## config.mk

```make
export PLATFORM = asap7
export DESIGN_NAME = hex_to_seg
export DESIGN_NICKNAME = d
export VERILOG_FILES = /design/src/rtl/hex_to_seg.sv
export SDC_FILE = /design/constraint.sdc
export NUM_CORES = 1
export LEC_CHECK = 0
export BUFFER_PORTS_ARGS = -buffer_cell BUFx2_ASAP7_75t_R
export CORE_MARGIN = 2.5
export CORE_UTILIZATION = 40
export CORNER = TC
export CTS_BUF_LIST = BUFx8_ASAP7_75t_R
export CTS_CLUSTER_DIAMETER = 5
export DETAILED_ROUTE_END_ITERATION = 8
export GPL_ROUTABILITY_DRIVEN = 0
export SYNTH_ARGS = -nofsm -noshare
export SYNTH_HDL_FRONTEND = slang
export SYNTH_SLANG_ARGS = --single-unit
```

## constraint.sdc

```tcl
# times in ps, capacitances in fF
create_clock -name clk -period 205 [get_ports clk]
set_input_delay 61.5 -clock clk [delete_from_list [all_inputs] [get_ports clk]]
set_output_delay 61.5 -clock clk [all_outputs]
set_load 5 [all_outputs]
```

## src/rtl/hex_to_seg.sv

```systemverilog
// Hex nibble to 7-segment decoder for one digit, with blanking and lamp test.
// Segment order is {g,f,e,d,c,b,a}; polarity and output registering are parameters.
module hex_to_seg #(
  parameter bit ACTIVE_LOW = 1'b1,
  parameter bit REGISTERED = 1'b1
) (
  input  logic       clk,
  input  logic       rst_n,
  input  logic [3:0] hex_data,
  input  logic       blank,
  input  logic       lamp_test,
  output logic [6:0] seg_data
);

  localparam logic [6:0] LIT_ALL  = 7'h7F;
  localparam logic [6:0] LIT_NONE = 7'h00;

  // Active-high lit pattern; b and d are lowercase to stay distinct from 8 and 0.
  function automatic logic [6:0] decode(input logic [3:0] nib);
    logic [6:0] lit;
    case (nib)
      4'h0:    lit = 7'h3F;
      4'h1:    lit = 7'h06;
      4'h2:    lit = 7'h5B;
      4'h3:    lit = 7'h4F;
      4'h4:    lit = 7'h66;
      4'h5:    lit = 7'h6D;
      4'h6:    lit = 7'h7D;
      4'h7:    lit = 7'h07;
      4'h8:    lit = 7'h7F;
      4'h9:    lit = 7'h6F;
      4'hA:    lit = 7'h77;
      4'hB:    lit = 7'h7C;
      4'hC:    lit = 7'h39;
      4'hD:    lit = 7'h5E;
      4'hE:    lit = 7'h79;
      4'hF:    lit = 7'h71;
      default: lit = LIT_NONE;
    endcase
    return lit;
  endfunction

  function automatic logic [6:0] polarity(input logic [6:0] lit);
    return ACTIVE_LOW ? ~lit : lit;
  endfunction

  localparam logic [6:0] SEG_OFF = ACTIVE_LOW ? ~LIT_NONE : LIT_NONE;

  logic [6:0] lit_sel;
  logic [6:0] seg_sel;

  always_comb begin
    lit_sel = decode(hex_data);
    if (lamp_test) begin
      lit_sel = LIT_ALL;
    end else if (blank) begin
      lit_sel = LIT_NONE;
    end
    seg_sel = polarity(lit_sel);
  end

  generate
    if (REGISTERED) begin : g_reg
      logic [6:0] seg_p1;

      // Stage boundary: selected pattern registered to the display pins.
      always_ff @(posedge clk or negedge rst_n) begin
        if (!rst_n) begin
          seg_p1 <= SEG_OFF;
        end else begin
          seg_p1 <= seg_sel;
        end
      end

      assign seg_data = seg_p1;
    end else begin : g_comb
      logic unused_clk_rst;
      assign unused_clk_rst = clk ^ rst_n;
      assign seg_data       = seg_sel;
    end
  endgenerate

endmodule

```

Yosys cells after proc, flatten, opt, wreduce, memory -nomap -nowiden
Memories as Yosys holds them, arrays and structs flattened.
Index checks and enable logic that the tools add are counted.
{"block": "op_classes", "muxes": 2, "bitwise_logic": 1}
{"operator": "2-to-1 mux 7 bit", "count": 2}
{"operator": "inverter 7 bit", "count": 1}
{"block": "word_totals", "word_cells": 5, "in_bits": 8, "rom_bits": 112, "out_inout_bits": 7, "memories": 1, "ff_bits": 7}
{"name": "(no name shown)", "words": 16, "word_bits": 7, "read_ports": 1, "rd_ports_with_merged_regs": 0, "write_ports": 0, "line_no": "21", "rtl": "case (nib)"}

Logic depth before layout (Yosys ltp)
Gate-level depths: netlist of run 1.
An unclocked memory read counts as a cell.
{"block": "depth", "depth_word": 4, "ltp_mapped": 5, "ltp_nobuf": 4}

Least setup slack after synthesis of run 1
No wires, ideal clock.
{"block": "synth_path", "kind": "input to register", "startpoint": "in hex_data[1]", "endpoint": "reg g_reg.seg_p1[5], in the netlist seg_data[5]", "setup_ps": 19.5, "path_buffers": 1, "arrival_time_ps": 167.5, "t_required_ps": 185.5, "cell_stages": 5, "slack_ps": 18.0, "cell_sequence": "BUFx4f INVx1 MAJx2 OA211x2 NOR2x2"}
{"block": "synth_via", "elab_chain_cells": 4}
{"element": "start, declared", "line_no": "9", "rtl": "input logic [3:0] hex_data,"}
{"element": "memory read (16 x 7 bit)"}
{"element": "2-to-1 mux 7 bit", "line_no": "56", "rtl": "end else if (blank) begin"}
{"element": "2-to-1 mux 7 bit", "line_no": "54", "rtl": "if (lamp_test) begin"}
{"element": "inverter 7 bit", "line_no": "44", "rtl": "return ACTIVE_LOW ? ~lit : lit;"}
{"element": "named net seg_sel[5]", "line_no": "50", "rtl": "logic [6:0] seg_sel;"}
{"element": "end signal, assigned", "line_no": "71", "rtl": "seg_p1 <= seg_sel;"}
{"element": "end, declared", "line_no": "64", "rtl": "logic [6:0] seg_p1;"}
The timed path passes the listed nets, and every way through them passes these cells.

Worst setup path after layout of run 1
{"block": "layout_path", "startpoint": "reg g_reg.seg_p1[6], in the netlist seg_data[6]", "endpoint": "out seg_data[6]"}
{"element": "end, declared", "line_no": "12", "rtl": "output logic [6:0] seg_data"}
No word-level cell between the ends.

==> results.md, run 1 <==
* Cts bufs inserted at 3
* Max VDD drop at roughly 4.3 mV
* Layout net count at 104
* First-pass DRT Iterations at 2
* Hold buffers post-CTS at 0
* Number of post-CTS setup repair buffers at 0
* Post-route setup TNS at 0 ps
* CP required at 144 ps
* Total die area at 88.8 um2
* Endpoints failing hold at 0
* Asr flop ratio synth at 1.00
* Vias in the first global route at around 590
* Yosys reg bits at 7
* Hold Path Class: in -> async
* Post-synth top area share at 0.339
* DR vias at about 580
* GRT Util Overall at 0.0221
* P&R area growth vs syn at 43.4%
* Total grt overflow at 0
* Detailed Place HPWL at approximately 130 um
* Max reg flops at 7
* Die X at 9.42 um
* Slew @ Worst Pin at approximately 45 ps
* Fin crit period at 195 ps
* CTS Buffer Depth at 2
* Final wirelength at about 140 um
* Crit path DAT at between 100 and 150 ps
* Clock slew seen by the registers of the worst setup and hold paths at between 9 and 10 ps
* Mapped Avg Cell Area at 0.120 um2
* Synth cell types at 25
* Largest net degree at the start of global routing at 12
* Final non-filler cell area at around 11 um2
* Rel. slew slack at 0.860
* Mapped Area at approximately 8 um2
* Number of port buffers at 14
* Placed cell areas at approximately 11 um2
* Global-route wire length before repair at around 250 um
* Most instantiated library cell after synthesis: INVx1
* F_max at between 5 and 6 GHz
* YS warnings at 1
* H-tree level count at 1
* Residual DRC at 0
* Initial DRC Count at 20
* Sequential area share after synthesis at 0.339
* Die H at 9.42 um
* CTS sink cnt at 7
* Root buf cell: BUFx8
* WS Path Type: reg -> out
* Power per cell area at 12600 mW/mm2
* Worst-path fanout max at 1
* CP Capture Type: output pin
* Vias per inst at around 4.7
* Main area contributors after synthesis: DFFASRHQNx1 (34%), AO21x1 (7.8%), OA21x2 (7.8%)
* Row count at 15
* Final worst-path cycle share at 0.953
* Outcome: completed
* Antenna cells at 0
* Leak at about 8 nW
* Initial Utilization at 0.442
* Avg WL per Cell at around 1.1 um
* CTS tree: done
* Startpoint types: flop
* Final Setup Violations at 0
* Max cap viols at 0
* ANT nets after route at 0
* Unrepaired setup endpoints after global routing: false
* Resize count post-CTS at 0
* Synth Flop Type: DFFASRHQNx1
* Most instantiated cells after synthesis: INVx1 (13), AO21x1 (7), DFFASRHQNx1 (7)
* Cell taking the most area after synthesis: DFFASRHQNx1
* Core area at around 18 um2
* Fraction of layout cells with a size suffix above 1 at 0.484
* Slew Limit Fails at 0
* Top-Level Pins at 15
* Post-Synthesis Cells at 65
[where the power goes]
part | leakage, nW | switching (mW) | internal, mW
clock | 0.742 | 0.0157 | 0.0501
combinational | 6.25 | 0.0218 | 0.0200
sequential | 1.18 | 0.000796 | 0.0335
[worst max-delay path: stages, from the launching register on]
cell and delay, ps:
DFFASRHQNx1 54, INVx1 11, BUFx2 27
[stage by stage]
| step | worst slack, ps | hold WS [ps] | cells | utilization | power [mW] |
|---|---|---|---|---|---|
| 4_1_cts | 8.25 | 21.7 | 125 | 0.634 | 0.143 |
| 3_3_place_gp | -5.08 | 69.8 | 121 | 0.602 | 0.0769 |
| 3_5_place_dp | -5.24 | 69.9 | 121 | 0.602 | 0.0770 |
| 5_1_grt | 5.56 | 22.3 | 125 | 0.634 | 0.147 |
| 2_1_floorplan | 18.0 | 34.8 | 71 | - | 0.0631 |
| 6_report | 9.58 | 21.4 | 125 | 0.634 | 0.142 |
[worst paths after layout]
check / start / to / slack [ps] / cells past startpoint
worst max-delay path: seg_data[6]$_DFF_PN1_ / seg_data[6] / 10 / 2
worst min-delay path: rst_n / seg_data[3]$_DFF_PN1_ / 21 / 1
max in group asynchronous: rst_n / seg_data[5]$_DFF_PN1_ / 157 / 1
min in group clk: blank / seg_data[6]$_DFF_PN1_ / 53 / 3
[layout make-up]
type | count | area [um2]
Clock buffer | 3 | 0.525
Timing Repair Buffer | 24 | 2.19
Tap cell | 30 | 0.875
Tie cell | 7 | 0.306
Sequential cell | 7 | 2.65
Multi-Input combinational cell | 40 | 4.07
Clock inverter | 1 | 0.0437
Fill cell | 113 | 6.49
Inverter | 13 | 0.569
[cells by family (layout without fill, tap and decap cells)]
family,Yosys count,after routing,share of synthesized area
flip-flops,7,7,0.339
XOR/XNOR,1,1,0.0205
AO/OA/AOI/OAI,16,16,0.201
AND/OR/NAND/NOR,22,22,0.281
buffers and inverters,17,41,0.136
adder cells (fa/ha/maj),1,1,0.0168
other,1,7,0.00559
[layer usage]
| layer | wire (um) | track usage | up-vias |
|---|---|---|---|
| M4 | 11 | 0.00690 | 7 |
| M3 | 64 | 0.0414 | 24 |
| M5 | 11 | 0.0195 | 0 |
| M1 | - | - | 262 |
| M2 | 55 | 0.0406 | 289 |
| M6 | 0 | 0 | 0 |
| M7 | 0 | 0 | - |
[placed cells by master, fill, tap and decap left out, types with 3 or more instances in the layout]
master	instances
AO21x1	7
AND3x1	3
BUFx2	14
BUFx8	3
INVx1	14
TIEHIx1	7
NOR2x1	3
BUFx6f	5
DFFASRHQNx1	7
AND2x2	5
BUFx3	5
OA21x2	6
Power figures use the tool's default switching activity.
==> inputs of run 2 (changes only) <==
- CORE_UTILIZATION: 40 -> 43
- PLACE_DENSITY: unset -> 0.68
- clock period: 205 -> 200 ps (I/O delays scaled with it)
==> results.md, run 2 (synthesized netlist as in run 1, its figures left out) <==
* Cts bufs inserted at 3 (unchanged)
* CP required at 140 ps (-3 ps)
* Sw Ratio at 0.268 (-0.00199)
* Slew Limit Fails at 0 (unchanged)
* Switching pwr at 38.5 uW (+0.52%)
* ANT nets after route at 0 (unchanged)
* Avg WL per Cell at 1.09 um (-4.8%)
* Final Util at 0.646 (+0.0124)
* Detailed Place HPWL at 124 um (-6.1%)
* CTS Buffer Depth at 2 (unchanged)
* CTS sink cnt at 7 (unchanged)
* Core area at 17.1 um2 (-3.7%)
* P&R area growth vs syn at 40.8%
* Row count at 15 (unchanged)
* Most frequent cells in the layout: INVx1 (14), BUFx2 (14), AO21x1 (7), DFFASRHQNx1 (7), TIEHIx1 (7)
* Gate power share at 0.288 (-0.007)
* Initial DRC Count at 11 (-45%)
* Max reg flops at 7 (unchanged)
* Hold buffers post-CTS at 0 (unchanged)
* Final wirelength at 135 um (-5.6%)
* Die H at 9.27 um (-1.7%)
* Root buf cell: BUFx8
* Layout net count at 103 (-0.96%)
* CP Capture Type: output pin
* Internal power at 105 uW (+1.5%)
* Number of post-CTS setup repair buffers at 0 (unchanged)
* WL M2 at 56 um (+1.8%)
* WS Path Type: reg -> out
* Total grt overflow at 0 (unchanged)
* Vias per inst at 4.51 (-3.2%)
* GRT Util Overall at 0.0217 (-0.000393)
* Outcome: completed
* Hold Path Class: in -> async
* Crit path DAT at 134 ps (about the same)
* Max VDD drop at 4.77 mV (+11%)
* First-pass DRT Iterations at 2 (unchanged)
* Power Total at 144 uW (+1.3%)
* Max cap viols at 0 (unchanged)
* Top-Level Pins at 15 (unchanged)
* DR vias at 559 (-4.0%)
* Clock slew seen by the registers of the worst setup and hold paths at 10 ps (about the same)
* Final Setup Violations at 0 (unchanged)
* Clk pwr share at 0.467 (+0.003)
* Endpoints failing hold at 0 (unchanged)
* Unrepaired setup endpoints after global routing: false
* H-tree level count at 1 (unchanged)
* Final worst-path cycle share at 0.968
* Fraction of layout cells with a size suffix above 1 at 0.479 (-0.00549)
* Fillers at 100 (-12%)
* Rel. slew slack at 0.858 (-0.00167)
* Post-route setup TNS at 0 ps (unchanged)
* Non-filler instance count after layout at 124 (-0.80%)
* F_max at between 5 and 6 GHz
* CTS tree: done
* Initial Utilization at 0.459 (+0.0170)
* Largest net degree at the start of global routing at 12 (unchanged)
* Antenna cells at 0 (unchanged)
* Fin crit period at between 150 and 200 ps
* Vias in the first global route at 579 (-1.7%)
* Slew @ Worst Pin at 45.3 ps (+0.536 ps)
* Global-route wire length before repair at 250 um (+1.2%)
* Dpl cells at 120 (-0.83%)
* Reg power frac at 0.245 (+0.003)
* Routed wl M4 at 7 um (-36%)
* Die X at 9.27 um (-1.7%)
* Total die area at 85.9 um2 (-3.3%)
* Leak at 7.86 nW (-3.8%)
* Worst-path fanout max at 1 (unchanged)
* Residual DRC at 0 (unchanged)
* Resize count post-CTS at 0 (unchanged)
* Number of port buffers at 14 (unchanged)
* Startpoint types: flop
* M3 Wirelength at 61 um (-4.7%)
* Power per cell area at 13000 mW/mm2 (+3.1%)
[run 2: cell types whose count changed in the layout (fill, tap and decap cells not counted), sizes merged]
cell,delta
BUF,-1
[run 2: final cells by class]
type / instances / area (um2) / share of cell area
tap: 30 / 0.875 / 0.0794
clock buffer: 3 / 0.525 / 0.0476
sequential: 7 / 2.65 / 0.241
inverter: 13 / 0.569 / 0.0516
clock inverter: 1 / 0.0437 / 0.00397
multi-input combinational: 40 / 4.07 / 0.369
timing repair buffer: 23 / 1.98 / 0.180
tie: 7 / 0.306 / 0.0278
[run 2: path summary, 6_finish.rpt]
| check | from | endpoint | slack, ps | cells after the start |
|---|---|---|---|---|
| min in group clk | blank | seg_data[0]$_DFF_PN1_ | 52 | 3 |
| max | seg_data[1]$_DFF_PN1_ | seg_data[1] | 6 | 2 |
| max in group asynchronous | rst_n | seg_data[6]$_DFF_PN1_ | 153 | 1 |
| min | rst_n | seg_data[3]$_DFF_PN1_ | 20 | 1 |
[run 2: per-stage QoR]
step                instance area (um2)  hold WS, ps  worst slack [ps]
floorplan                          8.09         33.3              14.5
global placement                   10.5         68.0             -7.12
detailed placement                 10.5         68.5             -8.70
CTS                                11.0         20.5              4.87
global route                       11.0         20.8              1.20
finish                             11.0         20.1              6.40
[run 2: critical path, cell delays in order, from the launching register on]
cell and delay [ps]:
DFFASRHQNx1 54, INVx1 11, BUFx2 27
[run 2: layer usage]
layer	vias to the layer above	track usage	share of wire
M1	260	-	-
M2	274	0.0465	0.41
M3	17	0.0387	0.45
M4	8	0.00420	0.052
M5	0	0.0170	0.059
M6	0	0	0
M7	-	0	0
[run 2: power by group through the flow]
| stage | logic [mW] | registers (mW) | clock network (mW) |
|---|---|---|---|
| floorplan | 0.0291 | 0.0356 | 0 |
| CTS | 0.0419 | 0.0352 | 0.0678 |
| finish | 0.0414 | 0.0352 | 0.0671 |
| global placement | 0.0417 | 0.0356 | 0 |
| global route | 0.0439 | 0.0353 | 0.0696 |
| detailed placement | 0.0419 | 0.0357 | 0 |
==> inputs of run 3 (changes only) <==
- CAP_MARGIN: unset -> 20
- clock period: 200 -> 250 ps (I/O delays scaled with it)
==> results.md, run 3 (synthesized netlist as in run 1, its figures left out) <==
* Root buf cell: BUFx8
* Hold Path Class: in -> async
* Initial DRC Count at 26 (+15)
* DR vias at 546 (-2.3%)
* H-tree level count at 1 (unchanged)
* Max cap viols at 0 (unchanged)
* Fraction of layout cells with a size suffix above 1 at 0.443 (-0.0355)
* Number of post-CTS setup repair buffers at 0 (unchanged)
* Crit path DAT at 134 ps (about the same)
* CTS Buffer Depth at 2 (unchanged)
* Residual DRC at 0 (unchanged)
* Top Layer Used: M5
* Max VDD drop at 3.82 mV (-20%)
* ANT nets after route at 0 (unchanged)
* Leak at 7.04 nW (-10%)
* Final worst-path cycle share at 0.837
* Total die area at 85.9 um2 (unchanged)
* Die X at 9.27 um (unchanged)
* Resize count post-CTS at 0 (unchanged)
* Outcome: completed
* Layout net count at 97 (-5.8%)
* CP required at 175 ps (+35 ps)
* Global-route wire length before repair at 232 um (-7.2%)
* WL M2 at 56 um (unchanged)
* Hold buffers post-CTS at 0 (unchanged)
* WS Path Type: reg -> out
* Power per cell area at 10800 mW/mm2 (-17%)
* Row count at 15 (unchanged)
* Core area at 17.1 um2 (unchanged)
* Final Util at 0.609 (-0.0376)
* Max reg flops at 7 (unchanged)
* Most frequent cells in the layout: INVx1 (14), BUFx2 (14), AO21x1 (7), DFFASRHQNx1 (7), TIEHIx1 (7)
* Cts bufs inserted at 3 (unchanged)
* Fin crit period at ~210 ps
* Clock slew seen by the registers of the worst setup and hold paths at 10 ps (about the same)
* Rel. slew slack at 0.852 (-0.00623)
* Total grt overflow at 0 (unchanged)
* CTS tree: done
* Slew @ Worst Pin at 47.3 ps (+2.00 ps)
* Vias per inst at 4.63 (+2.6%)
* Number of port buffers at 14 (unchanged)
* Vias in the first global route at 542 (-6.4%)
* Final Setup Violations at 0 (unchanged)
* Die H at 9.27 um (unchanged)
* CP Capture Type: output pin
* Slew Limit Fails at 0 (unchanged)
* GRT Util Overall at 0.0200 (-0.00168)
* Endpoints failing hold at 0 (unchanged)
* Final wirelength at 133 um (-1.5%)
* Routed wl M4 at 9 um (+29%)
* Top-Level Pins at 15 (unchanged)
* Antenna cells at 0 (unchanged)
* Initial Utilization at 0.459 (unchanged)
* Detailed Place HPWL at 119 um (-4.3%)
* Startpoint types: flop
* F_max at 4.78 GHz
* Largest net degree at the start of global routing at 13 (+1)
* P&R area growth vs syn at 32.6%
* CTS sink cnt at 7 (unchanged)
* M3 Wirelength at 58 um (-4.9%)
* First-pass DRT Iterations at 2 (unchanged)
* Worst-path fanout max at 1 (unchanged)
* Post-route setup TNS at 0 ps (unchanged)
* Avg WL per Cell at 1.13 um (+3.5%)
* Unrepaired setup endpoints after global routing: false
run 3: changes by cell type in the layout (fill, tap and decap cells not counted):
cell,previous run,this run
BUFx6f,3,1
BUFx3,6,2
run 3: metal layers:
layer / track usage / vias up
M1: - / 248
M2: 0.0441 / 263
M3: 0.0345 / 27
M4: 0.00513 / 8
M5: 0.0146 / 0
M6: 0 / 0
M7: 0 / -
run 3: metrics by stage:
stage	instance area, um2	setup WS, ps	hold slack, ps	total power, mW	instances
6_report	10.4	40.8	35.0	0.113	118
4_1_cts	10.4	39.4	35.6	0.113	118
5_1_grt	10.4	36.0	35.9	0.116	118
3_3_place_gp	9.81	18.2	83.4	0.0591	114
2_1_floorplan	8.09	49.5	48.3	0.0518	71
3_5_place_dp	9.81	16.4	83.6	0.0593	114
run 3: report_power, final:
part	switching (mW)	internal (mW)	leakage, nW
Clock	0.0129	0.0411	0.742
Combinational	0.0171	0.0133	5.12
Sequential	0.000659	0.0275	1.18
run 3: worst max-delay path, stage by stage, from the launching register on:
cell and delay [ps]:
DFFASRHQNx1 53, INVx1 11, BUFx2 27
run 3: final cells by class:
type	instances	area, um2
clock buffers	3	0.525
clock inverters	1	0.0437
fillers	98	6.68
inverters	13	0.569
multi-input cells	40	4.07
flip-flops and latches	7	2.65
well taps	30	0.875
tie cells	7	0.306
repair buffers	17	1.34
run 3: worst paths after layout:
path / endpoint / startpoint / slack, ps / cells past startpoint
max: seg_data[1] / seg_data[1]$_DFF_PN1_ / 41 / 2
min: seg_data[3]$_DFF_PN1_ / rst_n / 35 / 1
max in group asynchronous: seg_data[5]$_DFF_PN1_ / rst_n / 189 / 1
min in group clk: seg_data[6]$_DFF_PN1_ / lamp_test / 55 / 2
